$ cat config.mk
export PLATFORM = asap7
export DESIGN_NAME = stable_matching_verify_seq
export DESIGN_NICKNAME = d
export VERILOG_FILES = /design/src/rtl/stable_matching_verify_seq.sv
export SDC_FILE = /design/constraint.sdc
export NUM_CORES = 1
export LEC_CHECK = 0
export ABC_AREA = 0
export BUFFER_PORTS_ARGS = -buffer_cell BUFx2_ASAP7_75t_R
export CAP_MARGIN = 0
export CORE_MARGIN = 1
export CORE_UTILIZATION = 45
export CORNER = BC
export CTS_CLUSTER_SIZE = 16
export DETAILED_ROUTE_END_ITERATION = 16
export GPL_TIMING_DRIVEN = 0
export PLACE_DENSITY = 0.67
export SLEW_MARGIN = 20
export SYNTH_ARGS = -nofsm -noshare
export SYNTH_HDL_FRONTEND = slang
export SYNTH_SLANG_ARGS = --single-unit
$ cat constraint.sdc
# times in ps, capacitances in fF
create_clock -name clk -period 440 [get_ports clk]
set_input_delay 110 -clock clk [delete_from_list [all_inputs] [get_ports clk]]
set_output_delay 110 -clock clk [all_outputs]
set_load 0.5 [all_outputs]
$ cat src/rtl/stable_matching_verify_seq.sv
// Sequential checker: is a given matching a stable marriage for the supplied preferences?
// Macro STABLE_MATCHING_VERIFY_COUNT_EN: full scan with saturating blocking-pair count.
module stable_matching_verify_seq #(
  parameter int S = 4,
  localparam int LOGS = (S > 1) ? $clog2(S) : 1
) (
  input  logic                   clk,
  input  logic                   rst_n,
  input  logic                   start,
  input  logic [S*S*LOGS-1:0]    pref_a,
  input  logic [S*S*LOGS-1:0]    pref_b,
  input  logic [S*LOGS-1:0]      match,
  output logic                   busy,
  output logic                   done,
  output logic                   stable,
  output logic                   invalid,
  output logic [LOGS-1:0]        block_s,
  output logic [LOGS-1:0]        block_r,
  output logic [2*LOGS:0]        count
);

  localparam int CW = 2*LOGS + 1;

  typedef enum logic [1:0] {
    IDLE, INV, SCAN, DONE
  } state_t;

  state_t state, state_nx;

  logic [S*S*LOGS-1:0] pa, pb;
  logic [S*LOGS-1:0]   mt;
  logic [LOGS-1:0]     inv [S];
  logic [S-1:0]        seen;
  logic [LOGS-1:0]     idx, s, k;
  logic                bad, found, stable_q;
  logic [LOGS-1:0]     bs, br;

  logic [LOGS-1:0] m_r, cand, rival, rk_s, rk_m;
  logic            dup, partner, blocking;
  logic            last_r, last_s, last_k;

  assign m_r    = mt[int'(idx)*LOGS +: LOGS];
  assign dup    = seen[m_r];
  assign cand   = pa[(int'(s)*S + int'(k))*LOGS +: LOGS];
  assign rival  = mt[int'(cand)*LOGS +: LOGS];
  assign last_r = (idx == LOGS'(S-1));
  assign last_s = (s == LOGS'(S-1));
  assign last_k = (k == LOGS'(S-1));

  // ranks of s and of cand's current partner inside cand's list
  always_comb begin
    rk_s = '0;
    rk_m = '0;
    for (int j = 0; j < S; j++) begin
      if (pb[(int'(cand)*S + j)*LOGS +: LOGS] == s)
        rk_s = LOGS'(j);
      if (pb[(int'(cand)*S + j)*LOGS +: LOGS] == rival)
        rk_m = LOGS'(j);
    end
  end

  assign partner  = (cand == inv[s]);
  assign blocking = !partner && (rk_s < rk_m);

  always_ff @(posedge clk or negedge rst_n) begin
    if (!rst_n) state <= IDLE;
    else        state <= state_nx;
  end

  always_comb begin
    state_nx = state;
    unique case (state)
      IDLE: if (start) state_nx = INV;
      INV:  if (last_r) state_nx = (bad || dup) ? DONE : SCAN;
      SCAN: begin
`ifdef STABLE_MATCHING_VERIFY_COUNT_EN
        if ((partner || last_k) && last_s)
          state_nx = DONE;
`else
        if (blocking || ((partner || last_k) && last_s))
          state_nx = DONE;
`endif
      end
      DONE: state_nx = IDLE;
      default: state_nx = IDLE;
    endcase
  end

  always_comb begin
    busy = (state == INV) || (state == SCAN);
    done = (state == DONE);
  end

`ifdef STABLE_MATCHING_VERIFY_COUNT_EN
  logic [CW-1:0] cnt;
  assign count = cnt;
`else
  assign count = '0;
`endif

  always_ff @(posedge clk or negedge rst_n) begin
    if (!rst_n) begin
      pa       <= '0;
      pb       <= '0;
      mt       <= '0;
      seen     <= '0;
      idx      <= '0;
      s        <= '0;
      k        <= '0;
      bad      <= 1'b0;
      found    <= 1'b0;
      stable_q <= 1'b0;
      bs       <= '0;
      br       <= '0;
      for (int i = 0; i < S; i++) inv[i] <= '0;
`ifdef STABLE_MATCHING_VERIFY_COUNT_EN
      cnt      <= '0;
`endif
    end else begin
      unique case (state)
        IDLE: if (start) begin
          pa       <= pref_a;
          pb       <= pref_b;
          mt       <= match;
          seen     <= '0;
          idx      <= '0;
          s        <= '0;
          k        <= '0;
          bad      <= 1'b0;
          found    <= 1'b0;
          stable_q <= 1'b0;
          bs       <= '0;
          br       <= '0;
          for (int i = 0; i < S; i++) inv[i] <= '0;
`ifdef STABLE_MATCHING_VERIFY_COUNT_EN
          cnt      <= '0;
`endif
        end
        INV: begin
          inv[m_r]  <= idx;
          seen[m_r] <= 1'b1;
          if (dup) bad <= 1'b1;
          idx <= idx + LOGS'(1);
        end
        SCAN: begin
          if (partner || last_k) begin
            s <= s + LOGS'(1);
            k <= '0;
          end else begin
            k <= k + LOGS'(1);
          end
          if (blocking) begin
            if (!found) begin
              found <= 1'b1;
              bs    <= s;
              br    <= cand;
            end
`ifdef STABLE_MATCHING_VERIFY_COUNT_EN
            if (cnt != '1) cnt <= cnt + CW'(1);
`endif
          end
        end
        DONE: stable_q <= !bad && !found;
        default: ;
      endcase
    end
  end

  assign stable  = stable_q;
  assign invalid = bad;
  assign block_s = bs;
  assign block_r = br;

endmodule
==> results of run 1 <==
-- state kept, by name (all words and copies together) (netlist names) --
| signal | count |
|---|---|
| pa | 32 |
| pb | 24 |
| inv | 8 |
| mt | 8 |
| seen | 4 |
| block_r | 2 |
| block_s | 2 |
| idx | 2 |
| k | 2 |
| s | 2 |
| state | 2 |
| found | 1 |
| invalid | 1 |
| stable | 1 |
-- cell type report --
cell class / count / area (sq um) / area share [%]
multi-input combinational: 386 / 38.8 / 41.7
tie: 96 / 4.20 / 4.51
sequential: 91 / 34.5 / 37.0
inverter: 36 / 1.66 / 1.79
tap: 96 / 2.80 / 3.01
clock buffer: 13 / 1.57 / 1.69
clock inverter: 3 / 0.233 / 0.251
timing repair buffer: 76 / 6.05 / 6.50
buffer: 38 / 3.25 / 3.49
-- placed cells by master (no fill, tap or decap), drive strengths merged, types with 3 or more instances in the layout --
cell / synthesis / layout
AND2: 14 / 14
AND3: 29 / 29
AND4: 4 / 4
AO21: 81 / 81
AO32: 4 / 4
AOI21: 10 / 10
AOI211: 5 / 5
AOI22: 4 / 4
BUF: 38 / 127
DFFASRHQN: 91 / 91
INV: 36 / 39
NAND2: 30 / 30
NOR2: 73 / 73
NOR3: 7 / 7
OA21: 19 / 19
OA211: 17 / 17
OAI21: 26 / 26
OAI22: 3 / 3
OR2: 8 / 8
OR3: 30 / 30
OR4: 4 / 4
TIEHI: 1 / 91
TIELO: 1 / 5
XNOR2: 4 / 4
-- worst max-delay path: stages (launching register included) --
cell and delay, ps:
DFFASRHQNx1 46, BUFx6f 20, BUFx12f 17, INVx5 10, NAND2x1 7, AO33x2 35
OR3x1 28, NAND2x1 35, AOI211x1 26, OA211x2 31, OR4x1 29, AO221x2 32
NAND2x2 15, AO21x2 17
-- routing by layer --
layer / wire [um] / up-vias / GRT usage, %
M5: 55 / 0 / 2.57
M4: 151 / 56 / 2.82
M7: 0 / - / 0
M1: - / 2176 / -
M3: 827 / 336 / 17.8
M6: 0 / 0 / 0
M2: 672 / 3227 / 21.7
-- metrics by stage --
stage                     cell area (sq um)  std cells
after global routing                   93.1        835
after detailed placement               90.7        817
after CTS                              92.5        833
after floorplan                        82.4        647
after global placement                 90.6        817
final                                  93.1        835
-- cells by family after synthesis --
group	synth area share (%)
xor+xnor	1.23
other cells	0.112
flops	44.0
buf+inv	6.27
simple gates	23.2
compound gates	25.2
-- path summary, 6_finish.rpt --
path                       slack [ps]    endpoint     from  depth (start not counted)
setup / recovery                   72  block_s[1]     k[1]                         13
min in group asynchronous          52     seen[3]    rst_n                          1
max in group asynchronous         337      pb[27]    rst_n                          2
setup reg to reg                   72  block_s[1]     k[1]                         13
hold / removal                     38     seen[1]  seen[1]                          1
hold reg to reg                    38     seen[1]  seen[1]                          1
==> flow_summary.yaml, run 1 <==
clocking:
  cts.htree.levels: 3
  worstSkewPairLatency_ps: 50
  clk_path_buf_depth: 2
  cts_sinks: 91
  path_clk_slew_ps: 21
  cts_tree: "done"
  clockRootBuffer: "BUFx4"
  cts_setup_buffers: 0
  cts_made_buffers: 9
  cts_resized: 0
  hold_buffers: 0
synthesis:
  synth_top_area_share_pct: 44.0
  yosysMostFrequentCell: "DFFASRHQNx1"
  synth_top_cells_by_count: "DFFASRHQNx1, AO21x1, NOR2x1"
  ys_warn_count: 1
  ys_ff_latch: 91
  synthTopCellsByArea: "DFFASRHQNx1, AO21x1, NOR2x1"
  synth_top_flop_cell: "DFFASRHQNx1"
  syn_inst: 553
  synth.avg_cell_area_sq_um: 0.142
  netlist-cell-type-count: 43
  yosysSeqAreaShare_pct: 44.0
  syn-cell-area_sq_um: 78.3
  async_flop_share_pct: 100
  yosys.area.top_type: "DFFASRHQNx1"
place:
  pre_cts_slack_ps: 81.8
  place_congestion: 0.563
  portBuffers: 74
  hpwl_mm: 1.30
floorplanning:
  chipWidth_um: 15.2
  die_h_um: 15.2
  start_util_pct: 46.1
  dieArea_sq_um: 231
  io_pins: 88
  rows: 48
  core_sq_um: 170
timing:
  final-setup-viol-count: 0
  slew_viol_final: 0
  fmax_ghz: 2.72
  hold_ws_ps: 38.4
  rsz0062_at_grt: "false"
  slew_headroom_pct: 77.1
  post-route-period-util_pct: 83.5
  fin_ws_ps: 72.4
  fin_crit_ps: 368
  hold_violations: 0
  worst_slew_pin_slew_ps: 73.2
  finClkSkew_ps: 3.67
  finalSetupTns_ps: 0
route:
  ant_nets: 0
  firstDrtPassIters: 4
  via_per_inst: 6.94
  routed_wl_mm: 1.71
  routedWlPerCell_um: 2.04
  drc: 0
  via_count: 5795
  drt_iter0_drc: 181
hold_path:
  min_path_type: "reg -> reg"
worst_setup_path:
  cp_max_fo: 10
  startpoint_type: "flip-flop"
  worstSetupEndpointType: "flip-flop"
  critical_path_required_ps: 477
  critical_path_class: "reg -> reg"
  critical_path_arrival_ps: 404
layout:
  post_route_cells_drive_above_1_share_pct: 28.6
  nFillCells: 941
  final_core_util_pct: 54.7
  num-nets-final: 809
  synthToLayoutAreaGrowth_pct: 18.9
  n_antenna_cell: 0
grt:
  grt_pass1_vias: 5429
  grtUsageTotal_pct: 9.17
  grt_pass1_wl_mm: 2.70
  grt_max_degree: 92
  grt.overflow.total: 0
outcome:
  status: "finished clean"
flow_run:
  cap_viol_max_count: 0
Power of run 1 is not shown: default switching activity piles up to over one toggle a cycle in this logic, so the estimate is an artifact.
==> run 2: changes to the inputs <==
--- a/config.mk
+++ b/config.mk
@@ -5,7 +5,7 @@
 export SDC_FILE = /design/constraint.sdc
 export NUM_CORES = 1
 export LEC_CHECK = 0
-export ABC_AREA = 0
+export ABC_AREA = 1
 export BUFFER_PORTS_ARGS = -buffer_cell BUFx2_ASAP7_75t_R
 export CAP_MARGIN = 0
 export CORE_MARGIN = 1
@@ -14,7 +14,7 @@
 export CTS_CLUSTER_SIZE = 16
 export DETAILED_ROUTE_END_ITERATION = 16
 export GPL_TIMING_DRIVEN = 0
-export PLACE_DENSITY = 0.67
+export PLACE_DENSITY = 0.69
 export SLEW_MARGIN = 20
 export SYNTH_ARGS = -nofsm -noshare
 export SYNTH_HDL_FRONTEND = slang
==> constraint.sdc (replaced) <==
# times in ps, capacitances in fF
create_clock -name clk -period 320 [get_ports clk]
set_input_delay 80 -clock clk [delete_from_list [all_inputs] [get_ports clk]]
set_output_delay 80 -clock clk [all_outputs]
set_load 0.5 [all_outputs]
==> flow_summary.yaml, run 2 <==
timing:
  slew_headroom_pct: 80.5
  fin_ws_ps: -16.6
  fin_crit_ps: 337
  finClkSkew_ps: 4.02
  post-route-period-util_pct: 105
  hold_violations: 0
  rsz0062_at_grt: "true"
  slew_viol_final: 0
  worst_slew_pin_slew_ps: 62.3
  final-setup-viol-count: 7
  fmax_ghz: 2.97
  finalSetupTns_ps: -95.5
place:
  placed_cell_area_sq_um: 97.5
  portBuffers: 74
  place_congestion: 0.594
  hpwl_mm: 1.30
  dpl.cell_count: 887
floorplanning:
  chipWidth_um: 15.7
  start_util_pct: 45.9
  die_h_um: 15.7
  core_sq_um: 185
  rows: 50
  io_pins: 88
  dieArea_sq_um: 248
layout:
  synthToLayoutAreaGrowth_pct: 22.4
  num-nets-final: 906
  stdcell_count: 934
  regMostFlops: "pa"
  largest_reg_flops: 32
  post_route_cells_drive_above_1_share_pct: 34.9
  layout_common_cells: "NAND2x1, BUFx2, DFFASRHQNx1, TIEHIx1, INVx1"
  top_regs: "pa: 32 flops, pb: 24 flops"
  n_antenna_cell: 0
  final_core_util_pct: 56.2
  layout_commonest_cell: "NAND2x1"
  finalInstanceArea_sq_um: 104
synthesis:
  syn_inst: 619
  yosysSeqAreaShare_pct: 40.6
  yosysMostFrequentCell: "NAND2x1"
  synth.avg_cell_area_sq_um: 0.137
  synth_top_cells_by_count: "NAND2x1, DFFASRHQNx1, INVx1"
  synth_top_area_share_pct: 40.6
  ys_warn_count: 1
  synth_top_flop_cell: "DFFASRHQNx1"
  yosys.area.top_type: "DFFASRHQNx1"
  syn-cell-area_sq_um: 85.0
  async_flop_share_pct: 100
  synthTopCellsByArea: "DFFASRHQNx1, NAND2x1, OA21x2"
  netlist-cell-type-count: 33
  ys_ff_latch: 91
route:
  drt_iter0_drc: 135
  via_count: 6016
  ant_nets: 0
  firstDrtPassIters: 4
  via_per_inst: 6.44
  drc: 0
  routedWlPerCell_um: 1.86
  routed_wl_mm: 1.74
outcome:
  violations: "setup timing"
  status: "complete, but fails checks"
hold_path:
  min_path_type: "in -> async"
worst_setup_path:
  slowest_stage: "DFFASRHQNx1"
  critical_path_required_ps: 356
  cp_num_buf_inv: 4
  cp_max_fo: 10
  cp_cell_sequence: "BUFx6f -> INVx3 -> BUFx4f -> NOR2x1 -> OAI21x1 -> AOI21x1 -> NOR2x2 -> BUFx6f -> NAND3x2 -> AOI21x1 -> NOR2x1 -> XNOR2x2 -> NAND2x1 -> OAI21x1 -> NAND2x1 -> AOI21x1 -> OAI21x1 -> OAI21x1 -> NAND2x2"
  max_stage_delay_ps: 44
  path_delay_family: "compound AO/OA/AOI/OAI gates"
  critical_path_arrival_ps: 372
  crit_top_cell: "OAI21x1"
  critical_path_class: "reg -> reg"
  worstSetupEndpointType: "flip-flop"
  startpoint_type: "flip-flop"
clocking:
  clockRootBuffer: "BUFx4"
  worstSkewPairLatency_ps: 49
  clk_path_buf_depth: 2
  cts.htree.levels: 3
  path_clk_slew_ps: 20
  cts_made_buffers: 9
  cts_tree: "done"
  cts_sinks: 91
grt:
  grt_pass1_vias: 5707
  grt.overflow.total: 0
  grt_max_degree: 92
  grt_pass1_wl_mm: 2.78
  grtUsageTotal_pct: 8.77
flow_run:
  cap_viol_max_count: 0
run 2: final timing paths:
path	start	endpoint	slack, ps	depth (start not counted)
min	rst_n	pa[19]	25	1
max reg2reg	k[0]	block_r[0]	-17	19
min in group clk	inv[2]	inv[2]	39	1
max	k[0]	block_r[0]	-17	19
max in group asynchronous	rst_n	pb[14]	244	2
min reg2reg	inv[2]	inv[2]	39	1
run 2: cell families (layout without fill, tap and decap cells):
family	after synthesis	in the layout	synth area share [%]
buffers and inverters	120	241	8.49
and+or+nand+nor	202	202	22.9
DFF	91	91	40.6
xor gates and xnor gates	17	17	3.23
other	2	96	0.103
AOI/OAI and AO/OA	187	187	24.7
run 2: metrics by stage:
| step | hold WS [ps] | setup slack (ps) |
|---|---|---|
| 2_1_floorplan | 35.9 | -3.10 |
| 3_5_place_dp | 38.0 | -33.2 |
| 5_1_grt | 21.2 | -28.9 |
| 6_report | 24.9 | -16.6 |
| 4_1_cts | 38.5 | -21.8 |
| 3_3_place_gp | 37.9 | -31.9 |
run 2: cell type report:
cell class | instances | area (sq um)
Fill cell | 1005 | 81.1
Multi-Input combinational cell | 406 | 44.2
Sequential cell | 91 | 34.5
Timing Repair Buffer | 107 | 9.17
Tie cell | 96 | 4.20
Inverter | 84 | 3.79
Buffer | 36 | 3.63
Tap cell | 100 | 2.92
Clock buffer | 13 | 1.57
Clock inverter | 1 | 0.0875
run 2: what timing repair did:
action | in CTS | in global routing
pin swaps | 28 | 30
gates cloned | 2 | 0
gates resized for setup | 18 | 6
setup endpoints to repair | 7 | 7
hold buffers | 0 | 0
setup buffers | 19 | 10
endpoints found under the hold margin | 0 | 0
run 2: routing by layer:
metal  GRT usage, %  wire length (um)  up-vias
M7                0                 0        -
M3             17.1               840      339
M2             20.8               680     3308
M5             2.67                67        0
M4             2.33               150       69
M6                0                 0        0
M1                -                 -     2300
Power of run 2 is left out for the same reason.
==> run 3: changes to the inputs <==
--- a/config.mk
+++ b/config.mk
@@ -9,12 +9,12 @@
 export BUFFER_PORTS_ARGS = -buffer_cell BUFx2_ASAP7_75t_R
 export CAP_MARGIN = 0
 export CORE_MARGIN = 1
-export CORE_UTILIZATION = 45
+export CORE_UTILIZATION = 50
 export CORNER = BC
 export CTS_CLUSTER_SIZE = 16
 export DETAILED_ROUTE_END_ITERATION = 16
 export GPL_TIMING_DRIVEN = 0
-export PLACE_DENSITY = 0.69
+export PLACE_DENSITY = 0.75
 export SLEW_MARGIN = 20
 export SYNTH_ARGS = -nofsm -noshare
 export SYNTH_HDL_FRONTEND = slang
==> flow_summary.yaml, run 3 (synthesized netlist as in run 2, its figures left out) <==
route:
  via_per_inst: 6.47
  firstDrtPassIters: 3
  wl_m4_um: 136
  wl_m2_um: 677
  routedWlPerCell_um: 1.82
  drc: 0
  ant_nets: 0
  drt_iter0_drc: 95
  wl_m3_um: 817
  routed_wl_mm: 1.70
  via_count: 6029
place:
  hpwl_mm: 1.28
  place_congestion: 0.580
  portBuffers: 74
  placed_cell_area_sq_um: 97.4
worst_setup_path:
  cp_max_fo: 7
  startpoint_type: "flip-flop"
  critical_path_arrival_ps: 377
  critical_path_required_ps: 355
  cp_cell_sequence: "BUFx6f -> BUFx4 -> OR2x2 -> NAND3x1 -> AOI21x1 -> INVx1 -> NAND2x1 -> NOR2x2 -> BUFx3 -> AOI21x1 -> NOR2x1 -> XNOR2x2 -> NAND2x1 -> OAI21x1 -> NAND2x1 -> AOI21x1 -> OAI21x1 -> OAI21x1 -> NAND2x2"
  critical_path_class: "reg -> reg"
  slowest_stage: "DFFASRHQNx1"
  cp_num_buf_inv: 4
  max_stage_delay_ps: 44
  path_delay_family: "simple AND/OR/NAND/NOR gates"
  worstSetupEndpointType: "flip-flop"
grt:
  grt_pass1_wl_mm: 2.77
  grtUsagem4_pct: 2.12
  grt_pass1_vias: 5741
  grt.overflow.total: 0
  grtUsageTotal_pct: 9.39
  m2_usage_pct: 22.6
  grtUsagem3_pct: 18.1
  top_usage_layer: "M2"
  grt_max_degree: 92
layout:
  nFillCells: 903
  post_route_cells_drive_above_1_share_pct: 35.0
  top_regs: "pa: 32 flops, pb: 24 flops"
  layout_common_cells: "NAND2x1, BUFx2, DFFASRHQNx1, TIEHIx1, INVx1"
  largest_reg_flops: 32
  multi_input_area_sq_um: 44.3
  regMostFlops: "pa"
  num-nets-final: 908
  synthToLayoutAreaGrowth_pct: 22.5
  regArea_sq_um: 34.5
  layout_commonest_cell: "NAND2x1"
  n_antenna_cell: 0
  finalInstanceArea_sq_um: 104
clocking:
  clk_path_buf_depth: 2
  hold_buffers: 0
  path_clk_slew_ps: 20
  cts_made_buffers: 9
  clockRootBuffer: "BUFx4"
  cts_sinks: 91
  cts.htree.levels: 3
  worstSkewPairLatency_ps: 49
  cts_tree: "done"
floorplanning:
  chipWidth_um: 15.0
  rows: 47
  die_h_um: 15.0
  dieArea_sq_um: 226
  core_sq_um: 164
  io_pins: 88
  start_util_pct: 51.7
timing:
  finClkSkew_ps: 3.28
  fin_crit_ps: 342
  slew_viol_final: 0
  worst_slew_pin_slew_ps: 95.7
  final-setup-viol-count: 7
  slew_headroom_pct: 70.1
  hold_ws_ps: 25.3
  rsz0062_at_grt: "true"
  post-route-period-util_pct: 107
  fin_ws_ps: -22.3
  hold_violations: 0
  fmax_ghz: 2.92
outcome:
  status: "complete, but fails checks"
  violations: "setup timing"
hold_path:
  min_path_type: "in -> async"
flow_run:
  cap_viol_max_count: 0
run 3: final cells by class:
class	count	area share [%]
multi-input cells	407	42.6
repair buffers	108	8.65
inverters	84	3.63
plain buffers	36	3.37
well taps	94	2.63
flip-flops and latches	91	33.1
tie cells	96	4.03
clock buffers	14	1.83
clock inverters	2	0.154
run 3: path summary, 6_finish.rpt:
kind / start / end / slack, ps / depth (start not counted)
min in group clk: inv[0] / inv[0] / 39 / 1
setup reg to reg: k[0] / block_r[0] / -22 / 19
hold reg to reg: inv[0] / inv[0] / 39 / 1
max in group asynchronous: rst_n / pb[27] / 236 / 2
hold / removal: rst_n / block_s[1] / 25 / 1
setup / recovery: k[0] / block_r[0] / -22 / 19
run 3: metrics by stage:
step | cells | util, % | TNS (ps) | setup WS (ps)
finish | 932 | 63.3 | -132 | -22.3
global placement | 881 | 59.2 | -138 | -29.6
global route | 932 | 63.3 | -209 | -34.5
detailed placement | 881 | 59.2 | -156 | -32.3
CTS | 921 | 62.4 | -111 | -19.7
floorplan | 713 | - | -12.4 | -3.10
run 3: worst register-to-register path: cells and delay by family, from the launching register on:
kind	cells	stage delay, ps
DFF	1	44
and+or+nand+nor	8	106
xor gates and xnor gates	1	29
AOI/OAI and AO/OA	6	75
buffers and inverters	4	74
run 3: timing repair:
item / 4_1_cts / 5_1_grt
setup endpoints to repair: 7 / 7
gates resized for setup: 18 / 1
cloned: 4 / 0
setup buffers: 20 / 9
hold endpoints to repair: 0 / 0
pin swaps: 15 / 20
run 3: per-layer routing:
layer  share of wire [%]  up-vias
M7                     0        -
M4                   8.0       49
M2                    40     3356
M5                   3.8        0
M1                     -     2306
M3                    48      318
M6                     0        0
Power of run 3 is left out for the same reason.
